### src/rtl/ws2812_pixel_feeder.sv
// WS2812 pixel feeder: frame RAM, brightness scaling, GRB reorder and
// valid/ready streaming to the bit serializer, followed by the latch gap.
//
// Ports:
//   clk, rst_n            system clock, synchronous active-low reset
//   wr_en/wr_addr/wr_rgb  pixel RAM write port, {R,G,B}
//   brightness            global scale, captured on frame_go
//   frame_go              one-cycle request to send a frame
//   pix_color/pix_valid   scaled {G,R,B} pixel towards the serializer
//   pix_ready             serializer accepts the presented pixel
//   ser_busy              serializer still shifting bits
//   busy                  frame in progress (frame_go .. frame_done)
//   frame_done            one-cycle pulse at the end of the latch gap
module ws2812_pixel_feeder #(
    parameter int NUM_PIXELS = 8,
    parameter int CLK_FREQ   = 27000000,
    parameter int LATCH_US   = 60,
    parameter int ADDR_W     = 8
) (
    input  logic              clk,
    input  logic              rst_n,
    input  logic              wr_en,
    input  logic [ADDR_W-1:0] wr_addr,
    input  logic [23:0]       wr_rgb,
    input  logic [7:0]        brightness,
    input  logic              frame_go,
    output logic [23:0]       pix_color,
    output logic              pix_valid,
    input  logic              pix_ready,
    input  logic              ser_busy,
    output logic              busy,
    output logic              frame_done
);

    localparam int LATCH_TICKS = (CLK_FREQ / 1000000) * LATCH_US;
    localparam int IW = (NUM_PIXELS > 1) ? $clog2(NUM_PIXELS) : 1;
    localparam int CW = $clog2(LATCH_TICKS + 1);
    localparam logic [IW-1:0] LAST = IW'(NUM_PIXELS - 1);
    localparam logic [CW-1:0] TERM = CW'(LATCH_TICKS - 1);

    typedef enum logic [2:0] {
        IDLE,
        FETCH,
        PRESENT,
        DRAIN,
        LATCH
    } state_t;

    state_t        state;
    logic [IW-1:0] idx;
    logic [CW-1:0] cnt;
    logic [7:0]    bright_q;

    logic [23:0]   mem [NUM_PIXELS];
    logic [23:0]   rd_data;
    logic          rd_en;
    logic [IW-1:0] rd_addr;
    logic          wr_ok;
    logic [8:0]    gain;
    logic [23:0]   grb_scaled;

    function automatic logic [7:0] scale(input logic [7:0] c,
                                         input logic [8:0] k);
        return 8'(({8'd0, c} * {7'd0, k}) >> 8);
    endfunction

    // Out-of-range addresses would otherwise alias onto low pixels.
    assign wr_ok = wr_en &&
                   ({1'b0, wr_addr} < (ADDR_W + 1)'(NUM_PIXELS));

    // Read is issued on the edge that enters FETCH, so FETCH sees the
    // data one cycle later; a write in that same cycle returns old data.
    always_comb begin
        rd_en   = 1'b0;
        rd_addr = idx + IW'(1);
        if (state == IDLE && frame_go) begin
            rd_en   = 1'b1;
            rd_addr = '0;
        end else if (state == PRESENT && pix_ready && idx != LAST) begin
            rd_en = 1'b1;
        end
    end

    always_ff @(posedge clk) begin
        if (wr_ok)
            mem[wr_addr[IW-1:0]] <= wr_rgb;
        if (rd_en)
            rd_data <= mem[rd_addr];
    end

    assign gain = {1'b0, bright_q} + 9'd1;
    assign grb_scaled = {scale(rd_data[15:8], gain),
                         scale(rd_data[23:16], gain),
                         scale(rd_data[7:0], gain)};

    always_ff @(posedge clk) begin
        if (!rst_n) begin
            state      <= IDLE;
            idx        <= '0;
            cnt        <= '0;
            bright_q   <= '0;
            pix_color  <= '0;
            pix_valid  <= 1'b0;
            busy       <= 1'b0;
            frame_done <= 1'b0;
        end else begin
            frame_done <= 1'b0;
            unique case (state)
                IDLE: begin
                    if (frame_go) begin
                        bright_q <= brightness;
                        idx      <= '0;
                        busy     <= 1'b1;
                        state    <= FETCH;
                    end
                end
                FETCH: begin
                    pix_color <= grb_scaled;
                    pix_valid <= 1'b1;
                    state     <= PRESENT;
                end
                PRESENT: begin
                    if (pix_ready) begin
                        pix_valid <= 1'b0;
                        if (idx == LAST) begin
                            state <= DRAIN;
                        end else begin
                            idx   <= idx + IW'(1);
                            state <= FETCH;
                        end
                    end
                end
                DRAIN: begin
                    if (!ser_busy) begin
                        cnt   <= '0;
                        state <= LATCH;
                    end
                end
                LATCH: begin
                    if (cnt == TERM) begin
                        frame_done <= 1'b1;
                        busy       <= 1'b0;
                        state      <= IDLE;
                    end else begin
                        cnt <= cnt + CW'(1);
                    end
                end
                default: state <= IDLE;
            endcase
        end
    end

endmodule

### config.mk
export PLATFORM = ihp-sg13g2
export DESIGN_NAME = ws2812_pixel_feeder
export DESIGN_NICKNAME = d
export VERILOG_FILES = /design/src/rtl/ws2812_pixel_feeder.sv
export SDC_FILE = /design/constraint.sdc
export NUM_CORES = 1
export LEC_CHECK = 0
export ABC_AREA = 0
export BUFFER_PORTS_ARGS = -buffer_cell sg13g2_buf_4
export CAP_MARGIN = 40
export CORE_MARGIN = 20
export CORE_UTILIZATION = 50
export CTS_CLUSTER_SIZE = 7
export DETAILED_ROUTE_END_ITERATION = 6
export GPL_TIMING_DRIVEN = 0
export MAX_ROUTING_LAYER = Metal4
export PLACE_DENSITY = 0.79
export SLEW_MARGIN = 20
export SYNTH_ARGS = -nofsm -noshare
export SYNTH_HDL_FRONTEND = slang
export SYNTH_SLANG_ARGS = --single-unit
### constraint.sdc
create_clock -name clk -period 5.6 [get_ports clk]
set_input_delay 0.28 -clock clk [delete_from_list [all_inputs] [get_ports clk]]
set_output_delay 0.28 -clock clk [all_outputs]
set_load 0.1 [all_outputs]
==> results of run 1 <==
==> sequential cells by signal (all words and copies together) (netlist names) <==
register and count:
mem 192, pix_color 24, rd_data 24, cnt 11, bright_q 8, idx 3
state 3, busy 1, frame_done 1, pix_valid 1
==> layout make-up <==
class / instances / area [um^2]
Tie cell: 268 / 1950
Clock buffer: 50 / 2270
Inverter: 74 / 408
Multi-Input combinational cell: 2265 / 24300
Timing Repair Buffer: 242 / 2080
Sequential cell: 268 / 13100
Buffer: 359 / 3530
Fill cell: 4441 / 33700
==> layout by cell type (no fill, tap or decap) <==
| cell | netlist | routed |
|---|---|---|
| sg13g2_a21o_1 | 84 | 84 |
| sg13g2_a21o_2 | 1 | 1 |
| sg13g2_a21oi_1 | 178 | 178 |
| sg13g2_a21oi_2 | 7 | 7 |
| sg13g2_a221oi_1 | 65 | 65 |
| sg13g2_a22oi_1 | 102 | 102 |
| sg13g2_and2_1 | 67 | 67 |
| sg13g2_and3_1 | 18 | 18 |
| sg13g2_and4_1 | 15 | 15 |
| sg13g2_buf_1 | 240 | 438 |
| sg13g2_buf_16 | 8 | 58 |
| sg13g2_buf_2 | 62 | 62 |
| sg13g2_buf_4 | 32 | 76 |
| sg13g2_buf_8 | 17 | 17 |
| sg13g2_dfrbpq_1 | 268 | 268 |
| sg13g2_inv_1 | 71 | 71 |
| sg13g2_inv_2 | 3 | 3 |
| sg13g2_mux2_1 | 266 | 266 |
| sg13g2_nand2_1 | 367 | 367 |
| sg13g2_nand2_2 | 4 | 4 |
| sg13g2_nand2b_1 | 63 | 63 |
| sg13g2_nand3_1 | 147 | 147 |
| sg13g2_nand3b_1 | 17 | 17 |
| sg13g2_nand4_1 | 37 | 37 |
| sg13g2_nor2_1 | 213 | 213 |
| sg13g2_nor2_2 | 3 | 3 |
| sg13g2_nor2b_1 | 43 | 43 |
| sg13g2_nor3_1 | 88 | 88 |
| sg13g2_nor3_2 | 2 | 2 |
| sg13g2_nor4_1 | 21 | 21 |
| sg13g2_nor4_2 | 2 | 2 |
| sg13g2_o21ai_1 | 215 | 215 |
| sg13g2_or2_1 | 28 | 28 |
| sg13g2_or3_1 | 11 | 11 |
| sg13g2_or4_1 | 6 | 6 |
| sg13g2_tiehi | 1 | 268 |
| sg13g2_xnor2_1 | 135 | 135 |
| sg13g2_xor2_1 | 60 | 60 |
==> where the power goes <==
part | internal (mW) | switching, mW
registers | 2.73 | 0.0341
clock network | 1.30 | 0.625
logic | 0.324 | 0.600
total | 4.35 | 1.26
==> worst paths after layout <==
check,start,endpoint,slack (ps)
setup / recovery,bright_q[2],pix_color[6],810
hold reg to reg,pix_color[5],pix_color[5],290
hold / removal,brightness[6],bright_q[6],190
setup reg to reg,bright_q[2],pix_color[6],810
==> worst max-delay path: cells and delay by family, from the launching register on <==
family,cells,cell delay [ps]
buffers and inverters,11,2040
multiplexers,1,180
AND/OR/NAND/NOR,4,550
flip-flops,1,190
XOR/XNOR,6,1090
AO/OA/AOI/OAI,6,620
==> routing by layer <==
metal	vias to the layer above	routed length, um
Metal2	10748	49000
Metal4	0	14800
Metal1	11268	-
Metal3	1764	48700
Metal5	-	0
==> kinds of logic (layout without fill, tap and decap cells) <==
logic type / after synthesis / in the layout / share of synthesized area
xor gates and xnor gates: 195 / 195 / 0.0684
buffers and inverters: 433 / 725 / 0.0953
AOI/OAI and AO/OA: 652 / 652 / 0.164
other: 1 / 268 / 0.000175
DFF: 268 / 268 / 0.317
muxes: 266 / 266 / 0.117
and+or+nand+nor: 1152 / 1152 / 0.238
==> synthesized netlist by cell type (all sizes together) (11+ instances only) <==
cell	count	area (um^2)
nand2	371	2710
buf	359	3530
dfrbpq	268	13100
mux2	266	4830
nor2	216	1580
o21ai	215	1950
a21oi	185	1720
nand3	147	1330
xnor2	135	1960
a22oi	102	1110
nor3	90	831
a21o	85	1080
inv	74	408
and2	67	608
a221oi	65	943
nand2b	63	572
xor2	60	871
nor2b	43	390
nand4	37	403
or2	28	254
nor4	23	272
and3	18	229
nand3b	17	216
and4	15	218
or3	11	140
==> metrics by stage <==
| stage | setup slack [ps] | instances |
|---|---|---|
| final | 806 | 3526 |
| after global routing | 444 | 3526 |
| after CTS | 896 | 3526 |
| after detailed placement | 990 | 3476 |
| after global placement | 1940 | 3278 |
| after floorplan | 2640 | 3234 |
==> out/results.txt, run 1 <==
The run finished with clean final reports. Setup repair after global routing left no endpoint under its margin. The number of warnings printed during yosys synthesis was 1; the max-cap violation count was 0.

STA puts the critical path data arrival time at 4940 ps. Routability-driven placement finished with a final weighted congestion of 0.706. The die boundary height was 328 um; the number of levels in the clock H-tree was 3. Port buffering added 44 buffers. The run gives 0.317 as the sequential cell area fraction in the yosys report. The Metal3 track utilization from global routing came out at 0.208. The average wire length per cell after detail routing is 31.9 um, and the worst hold slack is 185 ps. The cell area after layout is 47,700 um^2, and the detailed-router iteration count before antenna repair is 5. The critical-path cell with the highest stage delay is sg13g2_xor2_1.

In this design, the stage delay of the slowest critical-path cell is 300 ps. At the pin with the least slew margin, the transition time is 582 ps. Adding up every negative setup slack in the final design gives 0 ps.

Summed over all layers, the routed wires come to 112,000 um. The tools report the hold-fix buffer count after cts as 0. Entering global routing, the biggest net connects 9 pins.

The flow inserted 0 tap cells. The cell sitting at the root of the clock tree is a sg13g2_buf_16. For the count of final hold-check violations, the log shows 0. The detail route stage leaves a number of antenna-violating nets equal to 0. Counting flops and latches in the post-synthesis netlist gives 268. Row generation in the floorplan step produced 75 rows.

Synthesis instantiated 38 different standard cells from the library. The run gives 0 as the number of setup buffers added after CTS. The worst path needs 4790 ps of the cycle, external delays included. On the final layout, the worst clock skew is 20.8 ps. After floorplanning, the core was sized to cover 81,400 um^2. Metal4 capacity usage during global routing: 0.0181. The global routing Metal2 resource utilization is 0.324, and the worst endpoint required time is 5750 ps. For this block, the via count after detailed routing is 23,780. The repair_antennas step left the layout with diodes totalling 0.

Total of endpoints with negative setup slack in the final report: 0. The number of clock sinks was 268. The global-route layer with the greatest usage was Metal2. The placed instances occupy a cell area of 45,400 um^2. Cell area after synthesis: 41,400 um^2. Counting every instance in the synthesized netlist gives 2,967. The tools report the relative slew slack as 0.768. The worst setup path is captured at a flop. The number of buffers inserted during clock tree synthesis is 48. The die covers 107,000 um^2. The total routing usage reported by global routing came out at 0.186. Clock-pin slew was measured on the worst setup and hold paths at 30 ps. Counting instances, the worst hold path has a depth of 3. For the half-perimeter wire length of the detailed placement result, the log shows 90,100 um. The top fanout value on the critical path works out to 8. The cell that appears most often on the critical path is sg13g2_buf_1. Number of antenna violations at the first check in global routing: 0. TritonCTS built the clock tree. For the violation count after the first detailed-route iteration, the log shows 2,523. The post-route fraction of the period consumed by the critical path was 0.856; the largest buffer count on any clock path was 3. The tools report the post-layout utilization of the core as 0.586. For this run, the leading register cell type out of synthesis is sg13g2_dfrbpq_1.

The max-fanout violation count is 0. The element type at the critical path start is a flop. The run gives 2370 nW as the leakage power total. Relative to the synthesized area, the layout overhead comes to 15.2%. Power spread over the standard cell area amounts to 118 nW/um^2.

The maximum operating frequency is 209 MHz, and the number of top-level pins is 73. VDD sags by at most 2500 uV. The number of global-route vias before repair was 22,455; the total congestion overflow was 0. The routed via count divided by cell count works out to 6.74. A synthesized cell averages 13.9 um^2. At the end of the flow, the number of nets in the layout was 3,572. The depth of the worst register-to-register path works out to 28.

The tools report the count of pins over their slew limit as 0. At the later pin of the worst-skew pair, clock insertion delay measures 280 ps. After clock tree synthesis, the repair step resized 0 gates. The initial standard-cell utilization of the core was 0.508. The run gives 167,000 um as the first-pass GRT wire length.

The path class of the tightest hold or removal check is in2reg. The die span in x is 328 um, and the post-detailed-route DRC marker count is 0. After layout, the design draws a total of 5.61 mW. The critical path is of the reg2reg type.

The share of final-layout standard cells stronger than drive strength 1 came out at 0.0666.
Note: power is estimated with default switching activity, not from simulation.
==> inputs of run 2 (changes only) <==
--- a/config.mk
+++ b/config.mk
@@ -11,7 +11,8 @@
 export CORE_MARGIN = 20
 export CORE_UTILIZATION = 50
+export CTS_BUF_LIST = sg13g2_buf_8
 export CTS_CLUSTER_SIZE = 7
 export DETAILED_ROUTE_END_ITERATION = 6
-export GPL_TIMING_DRIVEN = 0
+export GPL_TIMING_DRIVEN = 1
 export MAX_ROUTING_LAYER = Metal4
 export PLACE_DENSITY = 0.79
==> constraint.sdc (replaced) <==
create_clock -name clk -period 5.6 [get_ports clk]
set_input_delay 0.28 -clock clk [delete_from_list [all_inputs] [get_ports clk]]
set_output_delay 0.28 -clock clk [all_outputs]
set_load 0.005 [all_outputs]
==> out/results.txt, run 2 (synthesis gave the netlist of run 1 again) <==
The area occupied by multi-input gates was 24,300 um^2 (unchanged); the count of pins over their slew limit was 0 (unchanged). The number of buffers added on ports was 72 (+64%). Number of flip-flops in the largest register: 192 (unchanged). For the final RePlAce weighted congestion, the log shows 0.641 (-9.3%).

The tools report the element type at the critical path start as a flop. The count of vias placed by the detailed router is 21,252 (-11%). The least setup slack across all paths after layout was 1460 ps (+656 ps); the cell area after layout was 43,900 um^2 (-7.8%). The delay of the slowest critical-path stage was 390 ps (+90 ps). The area taken by flip-flops and latches is 13,100 um^2 (unchanged). The half-perimeter wire length of the detailed placement result is 70,200 um (-22%).

The tools report the count of cells resized by post-cts repair as 0 (unchanged). The beginning of the worst hold path was brightness[7]. The worst slack after detailed placement came out at 1560 ps (+574 ps).

Power consumption: 4.64 mW (-17%). The number of global-route vias before repair is 20,237 (-9.9%), and the max-cap violation count is 0 (unchanged). The critical path is of the reg2reg type. The top fanout value on the critical path works out to 8 (unchanged). The library cell used most frequently in the layout, excluding fill and tap cells, is sg13g2_nand2_1. Endpoint of the worst hold path: bright_q[7]. The leakage power total was 2520 nW (+6.6%). The pin count of the biggest net entering global routing was 9 (unchanged); the total routing usage reported by global routing was 0.144 (-0.0415). The depth of the worst register-to-register path was 22 (-21%). The run gives 42,800 um^2 (-5.8%) as the placed instance area. The logs give 1,475 (-42%) for the violation count after the first detailed-route iteration and 0 (unchanged) for the total congestion overflow. The number of antenna violations at the first check in global routing was 0 (unchanged); the clock transition at the register clock pins on the worst setup and hold paths after CTS was 30 ps (about the same). Maximum operating frequency: 242 MHz (+16%). The run gives 3 (unchanged) as the number of levels in the clock H-tree. The worst hold path stage count was 3 (unchanged). The tools report the setup slack on the worst flop-to-flop path as 1460 ps (+660 ps).

The net count reported at finish is 3,309 (-7.4%). The routed via count divided by cell count works out to 6.51 (-3.4%). The total inserted antenna cells is 0 (unchanged). Worst endpoint required time: 5800 ps (+50 ps). The run gives 0.540 (-0.0459) as the post-layout utilization of the core. The capture instance of the worst register-to-register path was pix_color[6].

The logs give 0 (unchanged) for the number of nets with antenna violations after routing and 0 ps (unchanged) for the setup TNS. The run gives 0 (unchanged) as the count of final hold-check violations. The detailed-router iteration count before antenna repair is 5 (unchanged).

The worst setup path is captured at a flop. The run gives 0 (unchanged) as the post-detailed-route DRC marker count. The die span in x was 328 um (unchanged); the number of cell rows was 75 (unchanged).

The routed wire length is 87,700 um (-22%). The flow ran to the end, and the final reports show no timing, DRC or antenna violations. The run gives 0 (unchanged) as the max-fanout violation count.

The die boundary height was 328 um (unchanged). The type of the tightest min-delay check was in2reg. For the area of the core region, the log shows 81,400 um^2 (unchanged).

The clock period minus final worst setup slack was 4140 ps (-656 ps); the number of filler cells placed in the layout was 4,660 (+4.9%). For the number of buffers inserted during clock tree synthesis, the log shows 48 (unchanged). Leaving out fill and tap cells, the most frequent cells in the layout are sg13g2_nand2_1, sg13g2_dfrbpq_1, sg13g2_tiehi. The share of final-layout standard cells stronger than drive strength 1 works out to 0.0441 (-0.0225). The cell at the root of the clock tree was sg13g2_buf_8. The slew at the pin closest to its max-slew limit is 726 ps (+144 ps), and the hold-fix buffer count after cts is 0 (unchanged). The logs give 0.508 (unchanged) for the initial standard-cell utilization of the core and 3 (unchanged) for the largest buffer count on any clock path.

Setup repair after global routing left no endpoint under its margin. First-pass GRT wire length: 135,000 um (-19%). For the die outline area, the log shows 107,000 um^2 (unchanged). In this run the critical register-to-register path is launched from bright_q[3]. The largest voltage drop on the vdd net is 2950 uV (+18%), and the count of buffer and inverter cells on the critical path is 4 (-7).

The post-route fraction of the period consumed by the critical path was 0.739 (-0.117). TritonCTS built the clock tree. The cell area power density was 106 nW/um^2 (-10%).

For the number of clock sinks, the log shows 268 (unchanged). The worst endpoint data arrival time was 4330 ps (-610 ps); the clock latency of the later-clocked register in the worst-skew pair was 310 ps (+30 ps). The kind of cell with the highest combined delay along the critical path is simple AND/OR/NAND/NOR gates. The number of setup buffers added after CTS was 0 (unchanged). The run gives 0.710 (-0.0575) as the relative slew slack. For the number of well taps, the log shows 0 (unchanged). The tools report the number of top-level pins as 73 (unchanged).

Area growth from synthesis to layout: 6.16%. The critical-path cell with the highest stage delay is sg13g2_a221oi_1. The average wire length per cell after detail routing is 26.9 um (-16%), and the total of endpoints with negative setup slack in the final report is 0 (unchanged). Traced cell by cell, the critical path runs through and4_1 -> buf_1 -> buf_1 -> buf_1 -> buf_1 -> a21oi_2 -> o21ai_1 -> xor2_1 -> xnor2_1 -> xnor2_1 -> xnor2_1 -> xnor2_1 -> a221oi_1 -> nand3_1 -> nand4_1 -> or2_1 -> nor3_1 -> nor2_1 -> nand2_2 -> a21oi_1 -> mux2_1 -> nand2b_1. The final setup skew was 20.9 ps (+0.0889 ps).
## run 2: cell count changes in the layout (fill, tap and decap cells not counted), sizes merged
cell	before	now
buf	651	387
inv	74	75
## run 2: cell type report
class / instances / share of cell area
clock inverters: 1 / 0.000248
multi-input cells: 2265 / 0.553
tie cells: 268 / 0.0443
inverters: 74 / 0.00929
flip-flops and latches: 268 / 0.299
clock buffers: 49 / 0.0263
repair buffers: 338 / 0.0677
## run 2: how the worst max path moves through the flow
stage,start,endpoint,slack [ps],cells past startpoint
2_1_floorplan,bright_q[0],pix_color[22],2640,25
3_5_place_dp,bright_q[3],pix_color[6],1560,22
6_report,bright_q[3],pix_color[6],1460,22
3_3_place_gp,bright_q[3],pix_color[6],1710,22
4_1_cts,bright_q[3],pix_color[6],1540,22
5_1_grt,bright_q[3],pix_color[6],1100,22
## run 2: worst reg2reg max path, delay by kind of cell, from the launching register on
family,cells,stage delay (ps)
AO/OA/AOI/OAI,4,830
XOR/XNOR,5,850
buffers and inverters,4,720
flip-flops,1,270
multiplexers,1,170
AND/OR/NAND/NOR,8,1210
## run 2: stage by stage
step | hold slack (ps) | std cells
2_1_floorplan | 272 | 3234
3_5_place_dp | 284 | 3213
5_1_grt | 95.2 | 3263
4_1_cts | 100 | 3263
3_3_place_gp | 280 | 3213
6_report | 140 | 3263
## run 2: power breakdown
| group | internal [mW] | total, mW | switching, mW |
|---|---|---|---|
| sequential | 2.72 | 2.78 | 0.0530 |
| combinational | 0.262 | 0.710 | 0.447 |
| clock | 0.645 | 1.15 | 0.502 |
| total | 3.63 | 4.64 | 1.00 |
## run 2: routing by layer
layer / global-route usage / vias to the layer above / routed length [um]
Metal1: - / 10733 / -
Metal2: 0.260 / 9642 / 43500
Metal3: 0.163 / 877 / 38100
Metal4: 0.00444 / 0 / 6020
Metal5: - / - / 0
==> inputs of run 3 (changes only) <==
Settings changed: PLACE_DENSITY 0.79 to 0.82.
Clock period 5.6 ns to 3.4 ns, I/O delays scaled along.
==> out/results.txt, run 3 (synthesis gave the netlist of run 1 again) <==
The depth of the worst register-to-register path was 21 (-4.5%). The number of nets with antenna violations after routing came out at 0 (unchanged). In this run the critical register-to-register path is captured at pix_color[22]. Setup slack on the worst flop-to-flop path: 150 ps (-1310 ps). On the critical path the largest part of the delay comes from simple AND/OR/NAND/NOR gates. The run gives 0 (unchanged) as the total of endpoints with negative setup slack in the final report.

The post-detailed-route DRC marker count was 0 (unchanged); the die span in x was 328 um (unchanged). The tools report the routed wire length as 91,200 um (+4.0%). The number of levels in the clock H-tree was 3 (unchanged).

The tools report the placed instance area as 43,300 um^2 (+1.3%). The tools report the number of buffers inserted during clock tree synthesis as 48 (unchanged). The library cells used most frequently in the layout, excluding fill and tap cells, are sg13g2_nand2_1, sg13g2_buf_1, sg13g2_tiehi. The number of clock sinks came out at 268 (unchanged).

Slew at the pin closest to its max-slew limit: 830 ps (+103 ps). The run gives 0 (unchanged) as the count of final hold-check violations. The number of top-level pins came out at 73 (unchanged). The worst endpoint data arrival time was 3440 ps (-890 ps). Walking the worst path, the cells encountered are nand4_1 -> buf_2 -> buf_2 -> nor3_2 -> buf_1 -> o21ai_1 -> xor2_1 -> xor2_1 -> nand3_1 -> and4_1 -> nor4_2 -> xor2_1 -> and2_1 -> inv_1 -> a21oi_2 -> o21ai_1 -> or2_1 -> nand2b_1 -> o21ai_1 -> or4_1 -> a21oi_2. For the max-cap violation count, the log shows 0 (unchanged).

The tools report the half-perimeter wire length of the detailed placement result as 71,600 um (+2.1%). Setup repair after global routing could not meet its margin everywhere. The cell area after layout is 45,100 um^2 (+2.7%), and the number of buffers added on ports is 72 (unchanged). Nature of the critical path endpoint: a flop. The worst hold slack came out at 29.8 ps (-110 ps). TritonCTS built the clock tree. The worst setup path is of the reg2reg kind. The tools report the number of antenna violations at the first check in global routing as 0 (unchanged).

Type of the tightest min-delay check: in2reg. The post-route fraction of the period consumed by the critical path is 0.956 (+0.217), and the count of pins over their slew limit is 0 (unchanged). The average wire length per cell after detail routing came out at 27.0 um (+0.33%). The tools report the clock latency of the later-clocked register in the worst-skew pair as 310 ps (about the same).

The logs give 140,000 um (+3.4%) for the first-pass GRT wire length and 4,546 (-2.4%) for the number of filler cells placed in the layout. Leakage power total: 2470 nW (-1.9%). Critical path depth in cells: 21 (-4.5%). The number of global-route vias before repair was 20,747 (+2.5%).

The detailed-router iteration count before antenna repair was 4 (-1); the total inserted antenna cells was 0 (unchanged). In this run the worst setup path begins at bright_q[0]. The routed via count divided by cell count was 6.48 (-0.43%); the count of buffer and inverter cells on the critical path was 4 (unchanged). The flow ran to the end, and the final reports show no timing, DRC or antenna violations.

The relative slew slack was 0.669 (-0.0412); the die boundary height was 328 um (unchanged). The share of final-layout standard cells stronger than drive strength 1 is 0.0704 (+0.0262), and the total congestion overflow is 0 (unchanged). Among all stages on the critical path, the largest delay is contributed by sg13g2_dfrbpq_1. Clock transition at the register clock pins on the worst setup and hold paths after CTS: 40 ps (about the same).

Top fanout value on the critical path: 8 (unchanged). The tools report the element type at the critical path start as a flop. The tools report the number of well taps as 0 (unchanged).

The pin count of the biggest net entering global routing came out at 9 (unchanged). The tools report the worst endpoint required time as 3590 ps (-2210 ps). The clock period minus final worst setup slack is 3250 ps (-888 ps). The total routing usage reported by global routing was 0.148 (+0.00423); the delay of the slowest critical-path stage was 220 ps (-170 ps). The net count reported at finish is 3,427 (+3.6%).

Compared with the post-synthesis result, the final layout area differs by 9.06%. The cell area power density came out at 171 nW/um^2 (+62%). The tools report the count of vias placed by the detailed router as 21,932 (+3.2%).

The startpoint identified for the worst register-to-register timing path is bright_q[0]. The commonest non-fill, non-tap cell in the layout is sg13g2_nand2_1. The logs give 75 (unchanged) for the number of cell rows and 18.6 ps (-2.29 ps) for the final setup skew.

The area of the core region came out at 81,400 um^2 (unchanged). The max-fanout violation count was 0 (unchanged); the post-layout utilization of the core was 0.555 (+0.0148). The largest voltage drop on the vdd net was 5020 uV (+70%).

The most critical setup path has its endpoint at pix_color[22]. The run gives 3 (unchanged) as the largest buffer count on any clock path. The number of flip-flops in the largest register was 192 (unchanged); the maximum operating frequency was 308 MHz (+27%). The initial standard-cell utilization of the core came out at 0.508 (unchanged). The tree is rooted in a sg13g2_buf_8.

The die outline area came out at 107,000 um^2 (unchanged). The final RePlAce weighted congestion is 0.677 (+5.7%), and the violation count after the first detailed-route iteration is 1,637 (+11%).
[run 3: worst min path at each step]
stage                          endpoint  slack (ps)  cells after the start           from
after floorplan           pix_color[13]         270                      2  pix_color[13]
after global placement    pix_color[13]         290                      2  pix_color[13]
after detailed placement  pix_color[13]         280                      2  pix_color[13]
after CTS                   bright_q[6]           3                      3  brightness[6]
after global routing        bright_q[6]           7                      3  brightness[6]
final                       bright_q[6]          30                      3  brightness[6]
[run 3: per-stage QoR]
stage,setup slack (ps),total power [mW],instances,TNS (ps)
after detailed placement,11.4,5.77,3279,0
after floorplan,440,5.49,3234,0
after global routing,-90.2,7.97,3382,-309
after CTS,2.93,7.66,3332,0
final,150,7.72,3382,0
after global placement,133,5.75,3279,0
[run 3: final cells by class]
type,count,area [um^2],share of cell area
clock buffer,49,1160,0.0256
clock inverter,2,16.3,0.000362
inverter,74,408,0.00905
multi-input combinational,2265,24400,0.541
sequential,268,13100,0.291
tie,268,1950,0.0431
timing repair buffer,456,4070,0.0901
[run 3: where the power goes]
part	internal [mW]	switching, mW
Sequential	4.49	0.0977
Clock	1.06	0.845
Combinational	0.476	0.750
[run 3: what timing repair did]
| item | in CTS | in global routing |
|---|---|---|
| endpoints found under the setup margin | 1 | 17 |
| gates resized for setup | 0 | 68 |
| hold buffers | 0 | 0 |
| setup buffers | 2 | 51 |
| pin swaps | 0 | 65 |
[run 3: layer usage]
metal,global-route usage,routed length [um]
Metal2,0.264,44700
Metal3,0.170,40100
Metal4,0.00496,6430
Metal5,-,0
[run 3: tightest hold or removal path, cell delays in order]
cell	delay (ps)
sg13g2_buf_4	60
sg13g2_nand2_1	30
sg13g2_a21oi_1	50
